**src/rtl/dmem_arbiter_pkg.sv**
```systemverilog
// Shared encodings for the data-RAM arbiter: access sizes, RAM write sizes,
// port ids and FSM states.
package dmem_arbiter_pkg;

  localparam logic [1:0] SZ_B = 2'd0;
  localparam logic [1:0] SZ_H = 2'd1;
  localparam logic [1:0] SZ_W = 2'd2;

  localparam logic [2:0] WS_NONE = 3'd0;
  localparam logic [2:0] WS_B    = 3'd1;
  localparam logic [2:0] WS_H    = 3'd2;
  localparam logic [2:0] WS_W    = 3'd4;

  localparam logic PORT_CORE = 1'b0;
  localparam logic PORT_DBG  = 1'b1;

  typedef enum logic [1:0] {
    StIdle   = 2'd0,
    StAccess = 2'd1,
    StResp   = 2'd2
  } state_e;

  function automatic logic [2:0] size_to_wsize(input logic [1:0] size);
    case (size)
      SZ_B:    size_to_wsize = WS_B;
      SZ_H:    size_to_wsize = WS_H;
      SZ_W:    size_to_wsize = WS_W;
      default: size_to_wsize = WS_NONE;
    endcase
  endfunction

  // Illegal size counts as misaligned so one test covers both.
  function automatic logic misaligned(input logic [1:0] size, input logic [1:0] lsb);
    case (size)
      SZ_B:    misaligned = 1'b0;
      SZ_H:    misaligned = lsb[0];
      SZ_W:    misaligned = |lsb;
      default: misaligned = 1'b1;
    endcase
  endfunction

endpackage

```
**src/rtl/dmem_rr_arb.sv**
```systemverilog
// Two-way round-robin grant: a lone requester wins, on contention the port
// that did not win last time wins.
module dmem_rr_arb
  import dmem_arbiter_pkg::*;
(
  input  logic [1:0] valid_i,
  input  logic       rr_last_i,
  output logic [1:0] gnt_o
);

  always_comb begin
    gnt_o = 2'b00;
    case (valid_i)
      2'b01:   gnt_o = 2'b01;
      2'b10:   gnt_o = 2'b10;
      2'b11:   gnt_o = (rr_last_i == PORT_CORE) ? 2'b10 : 2'b01;
      default: gnt_o = 2'b00;
    endcase
  end

endmodule

```
**src/rtl/dmem_arbiter.sv**
```systemverilog
// Core/debug arbiter and sequencer for the single-ported data RAM: one
// transaction at a time, strobe one cycle after accept, response one after that.
module dmem_arbiter
  import dmem_arbiter_pkg::*;
#(
  parameter int unsigned     XLEN      = 32,
  parameter logic [XLEN-1:0] MEM_BASE  = 32'h0001_0000,
  parameter int unsigned     MEM_DEPTH = 1024
) (
  input  logic            clk,
  input  logic            rst,
  input  logic [1:0]      req_valid,
  output logic [1:0]      req_ready,
  input  logic [1:0]      req_we,
  input  logic [XLEN-1:0] req_addr0,
  input  logic [XLEN-1:0] req_addr1,
  input  logic [XLEN-1:0] req_wdata0,
  input  logic [XLEN-1:0] req_wdata1,
  input  logic [1:0]      req_size0,
  input  logic [1:0]      req_size1,
  output logic [1:0]      resp_valid,
  output logic            resp_err,
  output logic [XLEN-1:0] resp_rdata,
  output logic            busy,
  output logic            ram_read_flag,
  output logic            ram_write_flag,
  output logic [XLEN-1:0] ram_addr,
  output logic [XLEN-1:0] ram_wdata,
  output logic [2:0]      ram_wsize,
  input  logic [XLEN-1:0] ram_rdata
);

  localparam logic [XLEN:0] MemLo = {1'b0, MEM_BASE};
  localparam logic [XLEN:0] MemHi = MemLo + (XLEN+1)'(4 * MEM_DEPTH);

  state_e          state_q, state_d;
  logic            rr_last_q;
  logic            cmd_port_q;
  logic            cmd_we_q;
  logic            cmd_err_q;
  logic [1:0]      cmd_size_q;
  logic [XLEN-1:0] cmd_addr_q;
  logic [XLEN-1:0] cmd_wdata_q;

  logic [1:0]      gnt;
  logic            accept;
  logic            win_port;
  logic            win_we;
  logic [1:0]      win_size;
  logic [XLEN-1:0] win_addr;
  logic [XLEN-1:0] win_wdata;
  logic [XLEN:0]   win_addr_ext;
  logic            win_err;

  dmem_rr_arb u_rr_arb (
    .valid_i   (req_valid),
    .rr_last_i (rr_last_q),
    .gnt_o     (gnt)
  );

  assign accept       = rst && (state_q == StIdle) && (|gnt);
  assign win_port     = gnt[1] ? PORT_DBG : PORT_CORE;
  assign win_we       = req_we[win_port];
  assign win_addr     = win_port ? req_addr1  : req_addr0;
  assign win_wdata    = win_port ? req_wdata1 : req_wdata0;
  assign win_size     = win_port ? req_size1  : req_size0;
  assign win_addr_ext = {1'b0, win_addr};
  assign win_err      = misaligned(win_size, win_addr[1:0]) ||
                        (win_addr_ext < MemLo) || (win_addr_ext >= MemHi);

  always_ff @(posedge clk or negedge rst) begin
    if (!rst) begin
      state_q     <= StIdle;
      rr_last_q   <= PORT_DBG;
      cmd_port_q  <= PORT_CORE;
      cmd_we_q    <= 1'b0;
      cmd_err_q   <= 1'b0;
      cmd_size_q  <= SZ_B;
      cmd_addr_q  <= '0;
      cmd_wdata_q <= '0;
    end else begin
      state_q <= state_d;
      if (accept) begin
        rr_last_q   <= win_port;
        cmd_port_q  <= win_port;
        cmd_we_q    <= win_we;
        cmd_err_q   <= win_err;
        cmd_size_q  <= win_size;
        cmd_addr_q  <= win_addr;
        cmd_wdata_q <= win_wdata;
      end
    end
  end

  always_comb begin
    state_d        = state_q;
    req_ready      = 2'b00;
    busy           = 1'b0;
    ram_read_flag  = 1'b0;
    ram_write_flag = 1'b0;
    ram_addr       = '0;
    ram_wdata      = '0;
    ram_wsize      = WS_NONE;
    resp_valid     = 2'b00;
    resp_err       = 1'b0;
    resp_rdata     = '0;
    unique case (state_q)
      StIdle: begin
        req_ready = rst ? gnt : 2'b00;
        if (accept) state_d = StAccess;
      end
      StAccess: begin
        // Failing commands still spend this cycle here so response latency is fixed.
        busy    = 1'b1;
        state_d = StResp;
        if (!cmd_err_q) begin
          ram_addr = cmd_addr_q;
          if (cmd_we_q) begin
            ram_write_flag = 1'b1;
            ram_wdata      = cmd_wdata_q;
            ram_wsize      = size_to_wsize(cmd_size_q);
          end else begin
            ram_read_flag = 1'b1;
          end
        end
      end
      StResp: begin
        busy                   = 1'b1;
        resp_valid[cmd_port_q] = 1'b1;
        resp_err               = cmd_err_q;
        if (!cmd_we_q && !cmd_err_q) resp_rdata = ram_rdata;
        state_d = StIdle;
      end
      default: state_d = StIdle;
    endcase
  end

endmodule

```
**config.mk**
```make
export PLATFORM = ihp-sg13g2
export DESIGN_NAME = dmem_arbiter
export DESIGN_NICKNAME = d
export VERILOG_FILES = /design/src/rtl/dmem_arbiter_pkg.sv /design/src/rtl/dmem_rr_arb.sv /design/src/rtl/dmem_arbiter.sv
export SDC_FILE = /design/constraint.sdc
export NUM_CORES = 1
export LEC_CHECK = 0
export ABC_AREA = 1
export BUFFER_PORTS_ARGS = -buffer_cell sg13g2_buf_2
export CORE_MARGIN = 35
export CORE_UTILIZATION = 42
export CTS_CLUSTER_DIAMETER = 120
export CTS_CLUSTER_SIZE = 6
export DETAILED_ROUTE_END_ITERATION = 7
export PLACE_DENSITY = 0.75
export SLEW_MARGIN = 20
export SYNTH_ARGS = -nofsm -noshare
export SYNTH_HDL_FRONTEND = slang
export SYNTH_SLANG_ARGS = --single-unit
```
**constraint.sdc**
```tcl
create_clock -name clk -period 1.04 [get_ports clk]
set_input_delay 0.156 -clock clk [delete_from_list [all_inputs] [get_ports clk]]
set_output_delay 0.156 -clock clk [all_outputs]
set_load 0.005 [all_outputs]
```
**ihp-sg13g2_excerpts/config.mk**
```make
# Some lines of ihp-sg13g2/config.mk
# The design's config.mk overrides what is set with ?=.
export DONT_USE_CELLS += \
sg13g2_lgcp_1 \
sg13g2_sighold \
sg13g2_slgcp_1 \
sg13g2_dfrbp_2
export IO_PLACER_V ?= Metal2
export IO_PLACER_H ?= Metal3
export MIN_ROUTING_LAYER    ?= Metal2
export MAX_ROUTING_LAYER    ?= Metal5
```
**ihp-sg13g2_excerpts/tech.lef**
```lef
# Some lines of ihp-sg13g2/lef/sg13g2_tech.lef
LAYER Metal1
  TYPE ROUTING ;
  DIRECTION HORIZONTAL ;
  PITCH 0.42 ;
  WIDTH 0.16 ;
END Metal1
LAYER Metal2
  TYPE ROUTING ;
  DIRECTION VERTICAL ;
  PITCH 0.48 ;
  WIDTH 0.20 ;
END Metal2
LAYER Metal3
  TYPE ROUTING ;
  DIRECTION HORIZONTAL ;
  PITCH 0.42 ;
  WIDTH 0.20 ;
END Metal3
LAYER Metal4
  TYPE ROUTING ;
  DIRECTION VERTICAL ;
  PITCH 0.48 ;
  WIDTH 0.20 ;
END Metal4
LAYER Metal5
  TYPE ROUTING ;
  DIRECTION HORIZONTAL ;
  PITCH 0.42 ;
  WIDTH 0.20 ;
END Metal5
# Some lines of ihp-sg13g2/lef/sg13g2_stdcell.lef
SITE CoreSite
  CLASS CORE ;
  SIZE 0.48 BY 3.78 ;
END CoreSite
```
**ihp-sg13g2_excerpts/setRC.tcl**
```tcl
# Some lines of ihp-sg13g2/setRC.tcl
# kohm/um and pF/um, for estimates until the routed wires are extracted.
set_layer_rc -layer Metal2 -resistance 2.53519E-03 -capacitance 1.69121E-04
set_layer_rc -layer Metal3 -resistance 1.54329E-03 -capacitance 1.82832E-04
set_layer_rc -layer Metal4 -resistance 6.31424E-04 -capacitance 1.66454E-04
set_layer_rc -layer Metal5 -resistance 6.84051E-04 -capacitance 8.57431E-05
set_wire_rc -signal -resistance 2.07259E-03 -capacitance 1.73072E-04
set_wire_rc -clock -resistance 2.48603E-03 -capacitance 1.44812E-04
```
**ihp-sg13g2_excerpts/cells.lib**
```liberty
/* An excerpt, not the whole library; the values are those that the flow read. Cells: for some kinds
   of gate, the type with the most total area after synthesis of the first run. It also covers part
   of the worst setup path after synthesis of the first run. Some of that path's arcs have their
   delay table, with only the index points near the path's slews and loads. Everything else is left
   out. */
/* ihp-sg13g2/lib/sg13g2_stdcell_typ_1p20V_25C.lib */
library (sg13g2_stdcell_typ_1p20V_25C) {
  delay_model : table_lookup;
  capacitive_load_unit (1,pf);
  leakage_power_unit : "1pW";
  time_unit : "1ns";
  voltage_unit : "1V";
  nom_temperature : 25;
  nom_voltage : 1.2;
  operating_conditions (sg13g2_stdcell_typ_1p20V_25C) {
    process : 1;
    temperature : 25;
    voltage : 1.2;
  }
  lu_table_template (TIMING_DELAY_7x7ds1) {
    variable_1 : input_net_transition;
    variable_2 : total_output_net_capacitance;
  }
  cell (sg13g2_buf_16) {
    area : 45.36;
    pin (X) {
      direction : "output";
      function : "A";
      timing () {
        related_pin : "A";
        timing_sense : positive_unate;
        timing_type : combinational;
        cell_fall (TIMING_DELAY_7x7ds1) {
          index_1 ("0.0186, 0.0966");
          index_2 ("0.001, 0.3744");
          values ( \
            "0.0631229, 0.12956", \
            "0.100157, 0.167888" \
          );
        }
      }
    }
    pin (A) {
      direction : "input";
      capacitance : 0.0170499;
      rise_capacitance : 0.0173358;
      fall_capacitance : 0.016764;
    }
  }
  cell (sg13g2_dfrbpq_1) {
    area : 48.9888;
    cell_leakage_power : 510.516;
    pin (Q) {
      direction : "output";
      function : "IQ";
      timing () {
        related_pin : "CLK";
        timing_sense : non_unate;
        timing_type : rising_edge;
        cell_rise (TIMING_DELAY_7x7ds1) {
          index_1 ("0.0186, 0.0966");
          index_2 ("0.001, 0.0234, 0.039");
          values ( \
            "0.156312, 0.221556, 0.264872", \
            "0.193883, 0.259702, 0.303134" \
          );
        }
      }
    }
    pin (CLK) {
      direction : "input";
      capacitance : 0.00276968;
      rise_capacitance : 0.00296935;
      fall_capacitance : 0.00253673;
    }
    pin (D) {
      direction : "input";
      capacitance : 0.00141962;
      rise_capacitance : 0.00140953;
      fall_capacitance : 0.00142972;
    }
    pin (RESET_B) {
      direction : "input";
      capacitance : 0.00508666;
      rise_capacitance : 0.00509659;
      fall_capacitance : 0.00507838;
    }
    ff (IQ,IQN) {
      clear : "RESET_B'";
      clocked_on : "CLK";
      next_state : "D";
    }
  }
  cell (sg13g2_inv_1) {
    area : 5.4432;
    cell_leakage_power : 63.0032;
    pin (Y) {
      direction : "output";
      function : "!(A)";
    }
    pin (A) {
      direction : "input";
      capacitance : 0.00286745;
      rise_capacitance : 0.0029192;
      fall_capacitance : 0.00281571;
    }
  }
  cell (sg13g2_nand2_1) {
    area : 7.2576;
    cell_leakage_power : 81.2456;
    pin (Y) {
      direction : "output";
      function : "!(A*B)";
    }
    pin (A) {
      direction : "input";
      capacitance : 0.00288593;
      rise_capacitance : 0.00292764;
      fall_capacitance : 0.00284422;
    }
    pin (B) {
      direction : "input";
      capacitance : 0.00297812;
      rise_capacitance : 0.00309603;
      fall_capacitance : 0.0028602;
    }
  }
  cell (sg13g2_nand2_2) {
    area : 10.8864;
    pin (Y) {
      direction : "output";
      function : "!(A*B)";
      timing () {
        related_pin : "A";
        timing_sense : negative_unate;
        timing_type : combinational;
        cell_rise (TIMING_DELAY_7x7ds1) {
          index_1 ("0.0186, 0.0966, 0.174");
          index_2 ("0.001, 0.0468");
          values ( \
            "0.0204448, 0.0866931", \
            "0.0389719, 0.129352", \
            "0.0479238, 0.162963" \
          );
        }
      }
    }
    pin (A) {
      direction : "input";
      capacitance : 0.00559162;
      rise_capacitance : 0.00568422;
      fall_capacitance : 0.00549903;
    }
    pin (B) {
      direction : "input";
      capacitance : 0.00571313;
      rise_capacitance : 0.00595231;
      fall_capacitance : 0.00547395;
    }
  }
  cell (sg13g2_nor2_1) {
    area : 7.2576;
    cell_leakage_power : 82.9235;
    pin (Y) {
      direction : "output";
      function : "!(A+B)";
    }
    pin (A) {
      direction : "input";
      capacitance : 0.00304068;
      rise_capacitance : 0.00301218;
      fall_capacitance : 0.00306918;
    }
    pin (B) {
      direction : "input";
      capacitance : 0.00291906;
      rise_capacitance : 0.00299277;
      fall_capacitance : 0.00284534;
    }
  }
  cell (sg13g2_nor2_2) {
    area : 10.8864;
    pin (Y) {
      direction : "output";
      function : "!(A+B)";
      timing () {
        related_pin : "A";
        timing_sense : negative_unate;
        timing_type : combinational;
        cell_rise (TIMING_DELAY_7x7ds1) {
          index_1 ("0.0186, 0.0966, 0.174");
          index_2 ("0.001, 0.0234");
          values ( \
            "0.0393946, 0.106203", \
            "0.0627281, 0.136898", \
            "0.0745904, 0.16073" \
          );
        }
      }
    }
    pin (A) {
      direction : "input";
      capacitance : 0.00580332;
      rise_capacitance : 0.0057576;
      fall_capacitance : 0.00584904;
    }
    pin (B) {
      direction : "input";
      capacitance : 0.00560432;
      rise_capacitance : 0.00575112;
      fall_capacitance : 0.00545751;
    }
  }
}
```
# ---- Cells and area after synthesis of the first run, for the excerpt's cell types
# cell_type n total_area_um2
set synth_cell_usage {}
lappend synth_cell_usage {dfrbpq_1 72 3527.2}
lappend synth_cell_usage {nand2_1 95 689.5}
lappend synth_cell_usage {nor2_1 70 508.0}
lappend synth_cell_usage {inv_1 89 484.4}
lappend synth_cell_usage {nor2_2 5 54.4}
lappend synth_cell_usage {buf_16 1 45.4}
lappend synth_cell_usage {nand2_2 4 43.5}
lappend synth_cell_usage {{types not in the excerpt (20)} 250 2545.8}
lappend synth_cell_usage {{all cells} 586 7898.3}

# ---- Cell delays on the worst setup path before layout of the first run
# OpenSTA, ideal clock, no wires.
dict set report synth_path_start {
  path_kind {register to register}
  launch_clock_arrival_ns 0.0000
}
# cell_type arc edges input_slew_ns fanout output_load_pF cell_delay_ns
set synth_arcs {}
lappend synth_arcs {dfrbpq_1 {CLK to Q} {rise to rise} 0.0000 2 0.0141 0.1855}
lappend synth_arcs {inv_4 {A to Y} {rise to fall} 0.0676 2 0.0114 0.0345}
lappend synth_arcs {nand2_2 {A to Y} {fall to rise} 0.0232 7 0.0229 0.0539}
lappend synth_arcs {nand2_2 {A to Y} {rise to fall} 0.0564 2 0.0120 0.0644}
lappend synth_arcs {buf_8 {A to X} {fall to fall} 0.0536 10 0.0424 0.0944}
lappend synth_arcs {buf_16 {A to X} {fall to fall} 0.0324 10 0.0451 0.0775}
lappend synth_arcs {nand2_1 {A to Y} {fall to rise} 0.0248 1 0.0029 0.0300}
lappend synth_arcs {nand3_1 {A to Y} {rise to fall} 0.0233 2 0.0086 0.0922}
lappend synth_arcs {nor3_2 {A to Y} {fall to rise} 0.0971 1 0.0029 0.1037}
lappend synth_arcs {nand2_1 {A to Y} {rise to fall} 0.0595 1 0.0058 0.0646}
lappend synth_arcs {nor2_2 {A to Y} {fall to rise} 0.0522 1 0.0030 0.0557}
lappend synth_arcs {nor2b_1 {A to Y} {rise to fall} 0.0362 1 0.0014 0.0278}
dict set report synth_capture {
  t_arrival_ns 0.8842
  t_required_ns 0.9224
  setup_slack_ns 0.0383
}

==> qor.yml, run 1 <==
setup_path:
  ff2ff_path_depth: 17
  critical_path_required_ns: 0.88
  critPathKind: "flop to output pin"
  crit_path_start_kind: "flop"
  crit_fanout: 8
  reg2reg_setup_slack_ns: -0.36
  crit_arrival_ns: 1.32
  r2r-start: "state_q[1]"
  rr_endpoint: "state_q[1]"
  critPathCaptureType: "output pin"
layout:
  final_cell_mix: "buf_2 (301), inv_1 (95), nand2_1 (90)"
  drive_gt1_share_pct: 47.9
  fillCellCount: 758
  fin_util_pct: 75.2
  syn_to_final_growth_pct: 72.2
  final_common_cell: "buf_2"
  instances_no_fill: 1037
  n_antenna_cell: 0
  final_net_count: 1201
clock_tree:
  insertion_delay_ns: 0.33
  clock-sinks: 72
  clkSlewWorstSetupHoldPaths_ns: 0.04
  clk_path_buf_depth: 2
  cts_max_level: 4
  clock_tree.root_cell: "buf_4"
  cts_tree: "done"
  cts_buffers: 17
synth:
  seq_area_frac_synth_pct: 44.7
  ys_warn_count: 1
  synth_comb_area_leader: "simple AND/OR/NAND/NOR gates"
  synth_seq_cells: 72
  syn_area_per_cell_um2: 13.5
  synth-main-ff-cell: "dfrbpq_1"
  ys_top_cells_by_area: "dfrbpq_1 (45%), nand2_1 (8.7%), nor2_1 (6.4%)"
  synth_compound_area_share_pct: 13.0
  postSynthCellCount: 586
  synthSimpleGateAreaFrac_pct: 27.3
  yosysTopAreaCellShare_pct: 44.7
  muxShareOfSynthArea_pct: 2.53
  synth_cell_type_count: 27
  synth_area_um2: 7900
  synth_top_area_cell: "dfrbpq_1"
  synth_xor_area_share_pct: 0
  synth_nets: 756
grt:
  grt_first_pass_wirelength_um: 44300
  grt_use_metal2_pct: 23.8
  grt_overflow: 0
  grt.metal3_usage_pct: 14.8
  busiest_layer: "Metal2"
  grt.metal4_usage_pct: 0.225
  grt_usage_pct: 9.49
  grt_pass1_vias: 5547
  grt_max_degree: 17
  grt_antenna_before_repair: 0
routing:
  viasPerCell: 5.60
  wl_per_cell_um: 33.0
  first_pass_iters: 5
  drt-total-wl_um: 34200
  detailroute.wirelength.metal4_um: 1640
  wl_metal3_um: 14500
  drcViolationCount: 0
  ant_nets: 0
  dr_total_vias: 5804
  first_iter_violations: 576
  wl_metal2_um: 18000
timing:
  finalSetupTns_ns: -35.53
  rsz0062_at_grt: "yes"
  finalCritPeriodShare_pct: 142
  setup_ws_ns: -0.439
  worst_pin_slew_ns: 0.255
  fin_crit_ns: 1.48
  slew-limit-headroom_pct: 89.8
  skew_ns: 0.00758
  hold_viol: 0
  fmax_mhz: 676
  drv_fanout: 1
  setup_violations: 169
  maxSlewViolCount: 0
worst_hold_path:
  min_from: "req_wdata1[8]"
  min_path_cells: 3
  whs_endpoint: "cmd_wdata_q[8]"
  holdCritPathClass: "input pin to flop"
floorplanning:
  core_area_um2: 18100
  num_io_pins: 277
  taps: 0
  rows: 35
  fp.dieArea_um2: 42900
  die_w_um: 207
  chipHeight_um: 207
  initial_core_util_pct: 43.6
run:
  drv_cap: 0
run_status:
  violations: "fanout limit, setup timing"
  outcome: "finished, violations left"
placement:
  dp_worst_setup_slack_ns: -0.131
  post-dp-hpwl_um: 25700
  place_inst: 947
  gp_congestion: 0.632
  portBuffers: 276
pwr:
  total_power_mw: 8.89
  p_leak_nw: 421
  irDropWorstVdd_uv: 12900
  p_per_area_nw_per_um2: 653
[per-stage QoR]
step | hold WS (ns) | area [µm²]
after floorplan | 0.253 | 7900
after global placement | 0.283 | 11100
after detailed placement | 0.293 | 11100
after CTS | 0.000231 | 12900
after global routing | 0.00230 | 13600
final | 0.0177 | 13600
[cells in the mapped netlist (11+ instances only)]
master / count
nand2_1: 95
nor3_1: 34
buf_2: 11
nor2_1: 70
a21oi_1: 50
nand3_1: 17
mux2_1: 11
a22oi_1: 43
nor2b_1: 23
inv_1: 89
dfrbpq_1: 72
buf_1: 18
nand2b_1: 13
[sequential cells by signal, summed over array words and instances (netlist names)]
name / cells
cmd_err_q: 1
cmd_wdata_q: 32
cmd_addr_q: 32
cmd_size_q: 2
cmd_port_q: 1
cmd_we_q: 1
state_q: 2
rr_last_q: 1
[how the worst max path moves through the flow]
stage | start | endpoint | slack, ns
after detailed placement | req_valid[1] | cmd_err_q | -0.13
after global placement | req_valid[1] | cmd_err_q | -0.09
after CTS | state_q[1] | ram_wdata[8] | -0.36
final | state_q[1] | ram_wdata[24] | -0.44
after global routing | state_q[1] | ram_wdata[16] | -0.51
after floorplan | rr_last_q | cmd_err_q | 0.04
[kinds of logic after synthesis]
family | after synthesis
compound gates | 103
buf+inv | 134
flops | 72
mux | 11
simple gates | 266
[where the power goes]
group / total (mW) / switching, mW / internal, mW
clock network: 1.99 / 0.805 / 1.18
logic: 2.11 / 1.01 / 1.10
registers: 4.79 / 0.181 / 4.61
total: 8.89 / 2.00 / 6.89
[worst max-delay path: stages, from the launching register on]
cell and delay (ns):
dfrbpq_1 0.18, buf_2 0.08, nor2_2 0.07, buf_2 0.08, inv_2 0.03, nor2_2 0.06
inv_2 0.04, nor2_2 0.08, inv_4 0.06, buf_16 0.09, buf_16 0.07, nor2_2 0.06
buf_2 0.09
[routing by layer]
metal,up-vias,share of wire [%]
Metal3,214,42
Metal1,2828,-
Metal2,2758,53
Metal4,4,4.8
Metal5,-,0.17
[what timing repair did]
item / CTS / global route
setup endpoints to repair: 148 / 176
hold buffers: 22 / 6
setup buffers: 36 / 10
resized for setup: 127 / 83
pin swaps: 18 / 19
hold endpoints to repair: 22 / 6
[cell type report]
class / count / area, µm² / share of cell area [%]
Clock buffer: 17 / 392 / 2.88
Inverter: 93 / 528 / 3.88
Clock inverter: 8 / 43.5 / 0.320
Timing Repair Buffer: 467 / 5210 / 38.3
Multi-Input combinational cell: 380 / 3900 / 28.6
Sequential cell: 72 / 3530 / 25.9
Note: power is estimated with default switching activity, not from simulation.
==> run 2, diff against run 1 <==
CORE_UTILIZATION = 43   (was 42)
SYNTH_HIERARCHICAL = 1   (was default)
==> qor.yml, run 2 <==
run_status:
  outcome: "finished, violations left"
  violations: "fanout limit, setup timing"
routing:
  drcViolationCount: 0
  ant_nets: 0
  first_pass_iters: 4
  viasPerCell: 5.02
  drt-total-wl_um: 31200
  wl_per_cell_um: 29.2
  first_iter_violations: 305
  dr_total_vias: 5366
timing:
  skew_ns: 0.00555
  setup_violations: 177
  rsz0062_at_grt: "yes"
  worst_pin_slew_ns: 0.237
  fmax_mhz: 736
  slew-limit-headroom_pct: 90.6
  finalSetupTns_ns: -31.50
  hold_viol: 0
  drv_fanout: 1
  setup_ws_ns: -0.320
  maxSlewViolCount: 0
  hold_ws_ns: 0.0442
  finalCritPeriodShare_pct: 131
  fin_crit_ns: 1.36
layout:
  final_net_count: 1232
  largestRegisters: "cmd_addr_q (32), cmd_wdata_q (32)"
  final_common_cell: "buf_2"
  drive_gt1_share_pct: 58.3
  final_cell_mix: "buf_2 (294), inv_1 (96), nor2_2 (85)"
  n_antenna_cell: 0
  syn_to_final_growth_pct: 75.8
grt:
  grt_antenna_before_repair: 0
  grt_max_degree: 17
  grt_usage_pct: 8.52
  grt_pass1_vias: 5247
  grt_first_pass_wirelength_um: 41500
  grt_overflow: 0
synth:
  synth_area_um2: 8550
  ys_warn_count: 4
  synth_seq_cells: 72
  ys_top_cells_by_area: "dfrbpq_1 (41%), nand2_1 (8.1%), nor2_1 (6.2%)"
  synth_top_area_cell: "dfrbpq_1"
  postSynthCellCount: 638
  syn_area_per_cell_um2: 13.4
  synth_common_cells: "nand2_1 (96), inv_1 (91), nor2_1 (73)"
  seq_area_frac_synth_pct: 41.2
  synth_nets: 808
  synth-main-ff-cell: "dfrbpq_1"
  synth.most_common_cell: "nand2_1"
  yosysTopAreaCellShare_pct: 41.2
  synth_cell_type_count: 23
floorplanning:
  num_io_pins: 277
  chipHeight_um: 211
  taps: 0
  initial_core_util_pct: 44.7
  fp.dieArea_um2: 44500
  core_area_um2: 19100
  rows: 36
  die_w_um: 211
setup_path:
  ff2ff_path_depth: 13
  crit_arrival_ns: 1.20
  critPathCaptureType: "output pin"
  slowest_delay_ns: 0.18
  endpoint: "ram_addr[4]"
  slowest_stage: "dfrbpq_2"
  crit_path_start_kind: "flop"
  crit_fanout: 8
  reg2reg_setup_slack_ns: -0.20
  critical_path_required_ns: 0.88
  crit_path_start: "state_q[0]"
  rr_endpoint: "cmd_err_q"
  cp_cell_sequence: "inv_2, nor2_2, inv_2, nor2_2, inv_2, buf_1, buf_8, buf_8, buf_8, nor2_1, buf_2"
  critPathKind: "flop to output pin"
  r2r-start: "rr_last_q"
clock_tree:
  cts_max_level: 4
  cts_buffers: 17
  clock_tree.root_cell: "buf_8"
  cts_tree: "done"
  insertion_delay_ns: 0.29
  clk_path_buf_depth: 2
  holdBufCountCts: 0
  clock-sinks: 72
  clkSlewWorstSetupHoldPaths_ns: 0.03
pwr:
  p_leak_nw: 432
  p_per_area_nw_per_um2: 903
  irDropWorstVdd_uv: 11000
placement:
  gp_congestion: 0.581
  portBuffers: 276
  post-dp-hpwl_um: 24500
worst_hold_path:
  holdCritPathClass: "input pin to flop"
  min_path_cells: 3
run:
  drv_cap: 0
-- run 2: final cells by class --
| cell class | count | area [µm²] |
|---|---|---|
| repair buffers | 445 | 5570 |
| multi-input cells | 428 | 4570 |
| fillers | 781 | 4100 |
| flip-flops and latches | 72 | 3530 |
| clock buffers | 17 | 749 |
| inverters | 98 | 573 |
| clock inverters | 8 | 43.5 |
-- run 2: cells by family (layout without fill, tap and decap cells) --
group / after synthesis / count (layout) / share of synthesized area [%]
buffers and inverters: 138 / 568 / 14.9
AO/OA/AOI/OAI: 91 / 91 / 9.86
flip-flops: 72 / 72 / 41.2
multiplexers: 6 / 6 / 1.27
AND/OR/NAND/NOR: 331 / 331 / 32.7
-- run 2: worst max-delay path: cells and delay by family (launching register included) --
kind                   cells  cell delay [ns]
flip-flops                 1             0.18
buffers and inverters      8             0.55
AND/OR/NAND/NOR            3             0.17
-- run 2: through the flow --
step / cells / setup WS (ns) / utilization [%] / area, µm² / power (mW)
2_1_floorplan: 638 / 0.0439 / - / 8550 / 7.62
3_3_place_gp: 999 / -0.0940 / 61.1 / 11700 / 8.46
3_5_place_dp: 1001 / -0.262 / 61.1 / 11700 / 8.55
4_1_cts: 1054 / -0.309 / 70.9 / 13600 / 12.3
5_1_grt: 1068 / -0.405 / 78.6 / 15000 / 14.1
6_report: 1068 / -0.320 / 78.6 / 15000 / 13.6
-- run 2: worst min path at each step --
stage | from | slack (ns) | to
after floorplan | rst | 0.25 | cmd_addr_q[0]
after global placement | state_q[0] | 0.28 | state_q[1]
after detailed placement | state_q[0] | 0.28 | state_q[1]
after CTS | req_wdata0[7] | 0.03 | cmd_wdata_q[7]
after global routing | req_wdata0[9] | 0.03 | cmd_wdata_q[9]
final | req_wdata0[7] | 0.04 | cmd_wdata_q[7]
-- run 2: routing by layer --
metal | up-vias | GRT usage [%] | routed length (µm)
Metal1 | 2862 | - | -
Metal2 | 2342 | 22.9 | 18400
Metal3 | 162 | 12.1 | 11700
Metal4 | 0 | 0.163 | 1090
Metal5 | - | 0 | 0
-- run 2: power breakdown --
part	internal [mW]	switching, mW
Clock	2.32	0.967
Combinational	2.65	1.81
Sequential	5.37	0.475
Total	10.3	3.25
-- run 2: what timing repair did --
item / in CTS / in global routing
setup buffers: 30 / 20
setup endpoints to repair: 168 / 176
pin swaps: 45 / 19
gates resized for setup: 134 / 191
==> run 3, diff against run 2 <==
CORE_ASPECT_RATIO = 1.4   (was default)
==> qor.yml, run 3 (same netlist as run 2, synthesis figures left out) <==
clock_tree:
  cts_tree: "done"
  holdBufCountCts: 0
  clk_path_buf_depth: 2
  insertion_delay_ns: 0.30
  clock-sinks: 72
  clock_tree.root_cell: "buf_8"
  clkSlewWorstSetupHoldPaths_ns: 0.03
  cts_buffers: 17
  cts_max_level: 4
pwr:
  p_per_area_nw_per_um2: 903
  irDropWorstVdd_uv: 28100
  p_leak_nw: 456
floorplanning:
  die_w_um: 189
  chipHeight_um: 237
  taps: 0
  core_area_um2: 19300
  initial_core_util_pct: 44.2
  fp.dieArea_um2: 44800
  rows: 43
  num_io_pins: 277
setup_path:
  r2r-start: "state_q[0]"
  crit_fanout: 7
  critPathKind: "flop to output pin"
  crit_arrival_ns: 1.25
  critPathCaptureType: "output pin"
  critical_path_required_ns: 0.88
  crit_path_start_kind: "flop"
  crit_path_start: "state_q[0]"
  rr_endpoint: "state_q[1]"
  reg2reg_setup_slack_ns: -0.32
  endpoint: "ram_wdata[3]"
  ff2ff_path_depth: 17
grt:
  grt.metal3_usage_pct: 12.3
  grt_usage_pct: 8.50
  grt.metal4_usage_pct: 0.128
  grt_first_pass_wirelength_um: 41100
  grt_antenna_before_repair: 0
  busiest_layer: "Metal2"
  grt_max_degree: 17
  grt_use_metal2_pct: 22.8
  grt_overflow: 0
  grt_pass1_vias: 5310
layout:
  drive_gt1_share_pct: 47.3
  seq_area_um2: 3530
  final_common_cell: "buf_2"
  fin_util_pct: 73.4
  multi_input_area_um2: 4090
  syn_to_final_growth_pct: 66.0
  fillCellCount: 948
  instances_no_fill: 1075
  final_net_count: 1239
  n_antenna_cell: 0
  final_cell_mix: "buf_2 (302), inv_1 (96), nand2_1 (90)"
  largestRegisters: "cmd_addr_q (32), cmd_wdata_q (32)"
routing:
  drt-total-wl_um: 29700
  first_iter_violations: 260
  dr_total_vias: 5310
  viasPerCell: 4.94
  ant_nets: 0
  first_pass_iters: 4
  drcViolationCount: 0
  wl_per_cell_um: 27.6
placement:
  post-dp-hpwl_um: 24700
  gp_congestion: 0.594
  place_inst: 1006
  portBuffers: 276
timing:
  worst_pin_slew_ns: 0.227
  rsz0062_at_grt: "yes"
  setup_violations: 179
  skew_ns: 0.0120
  setup_ws_ns: -0.362
  slew-limit-headroom_pct: 90.9
  drv_fanout: 1
  maxSlewViolCount: 0
  finalCritPeriodShare_pct: 135
  hold_viol: 0
  fmax_mhz: 713
  fin_crit_ns: 1.40
run_status:
  outcome: "finished, violations left"
  violations: "fanout limit, setup timing"
worst_hold_path:
  holdCritPathClass: "input pin to flop"
run:
  drv_cap: 0
-- run 3: timing repair --
item	in CTS	in global routing
setup endpoints to repair	170	179
pin swaps	13	15
setup buffers	36	16
resized for setup	127	51
-- run 3: stage by stage --
stage | area (µm²) | power (mW) | setup TNS [ns] | hold slack (ns) | setup WS, ns
floorplan | 8550 | 7.62 | 0 | 0.253 | 0.0439
global placement | 11700 | 8.52 | -4.03 | 0.291 | -0.0986
detailed placement | 11700 | 8.60 | -4.87 | 0.291 | -0.106
CTS | 13800 | 12.6 | -29.36 | 0.0255 | -0.359
global route | 14200 | 13.4 | -48.43 | 0.0165 | -0.463
finish | 14200 | 12.8 | -33.92 | 0.0390 | -0.362
-- run 3: layout make-up --
| cell class | count | area share (%) |
|---|---|---|
| multi-input combinational | 428 | 28.8 |
| clock buffer | 17 | 5.28 |
| timing repair buffer | 452 | 36.7 |
| inverter | 98 | 4.04 |
| sequential | 72 | 24.9 |
| clock inverter | 8 | 0.307 |
-- run 3: power breakdown --
| group | switching [mW] | internal, mW | total (mW) |
|---|---|---|---|
| Sequential | 0.438 | 5.37 | 5.81 |
| Clock | 0.955 | 2.32 | 3.28 |
| Combinational | 1.49 | 2.26 | 3.75 |
-- run 3: how the worst min path moves through the flow --
stage | startpoint | end | cells past startpoint
2_1_floorplan | rst | cmd_addr_q[0] | 0
3_3_place_gp | cmd_wdata_q[13] | cmd_wdata_q[13] | 2
3_5_place_dp | cmd_addr_q[24] | cmd_addr_q[24] | 2
4_1_cts | req_wdata0[5] | cmd_wdata_q[5] | 3
5_1_grt | req_wdata0[9] | cmd_wdata_q[9] | 3
6_report | req_wdata0[8] | cmd_wdata_q[8] | 3
-- run 3: worst max-delay path: stages (launching register included) --
cell and delay (ns):
dfrbpq_2 0.19, inv_2 0.03, nor2_2 0.05, buf_2 0.09
inv_4 0.03, nor2_2 0.05, inv_2 0.04, nor2_2 0.10
inv_4 0.08, buf_16 0.09, buf_16 0.07, nor2b_2 0.05
buf_2 0.09
-- run 3: metal layers --
metal | vias up | wire length, µm
Metal1 | 2881 | -
Metal2 | 2313 | 17200
Metal3 | 116 | 11800
Metal5 | - | 0
Metal4 | 0 | 710
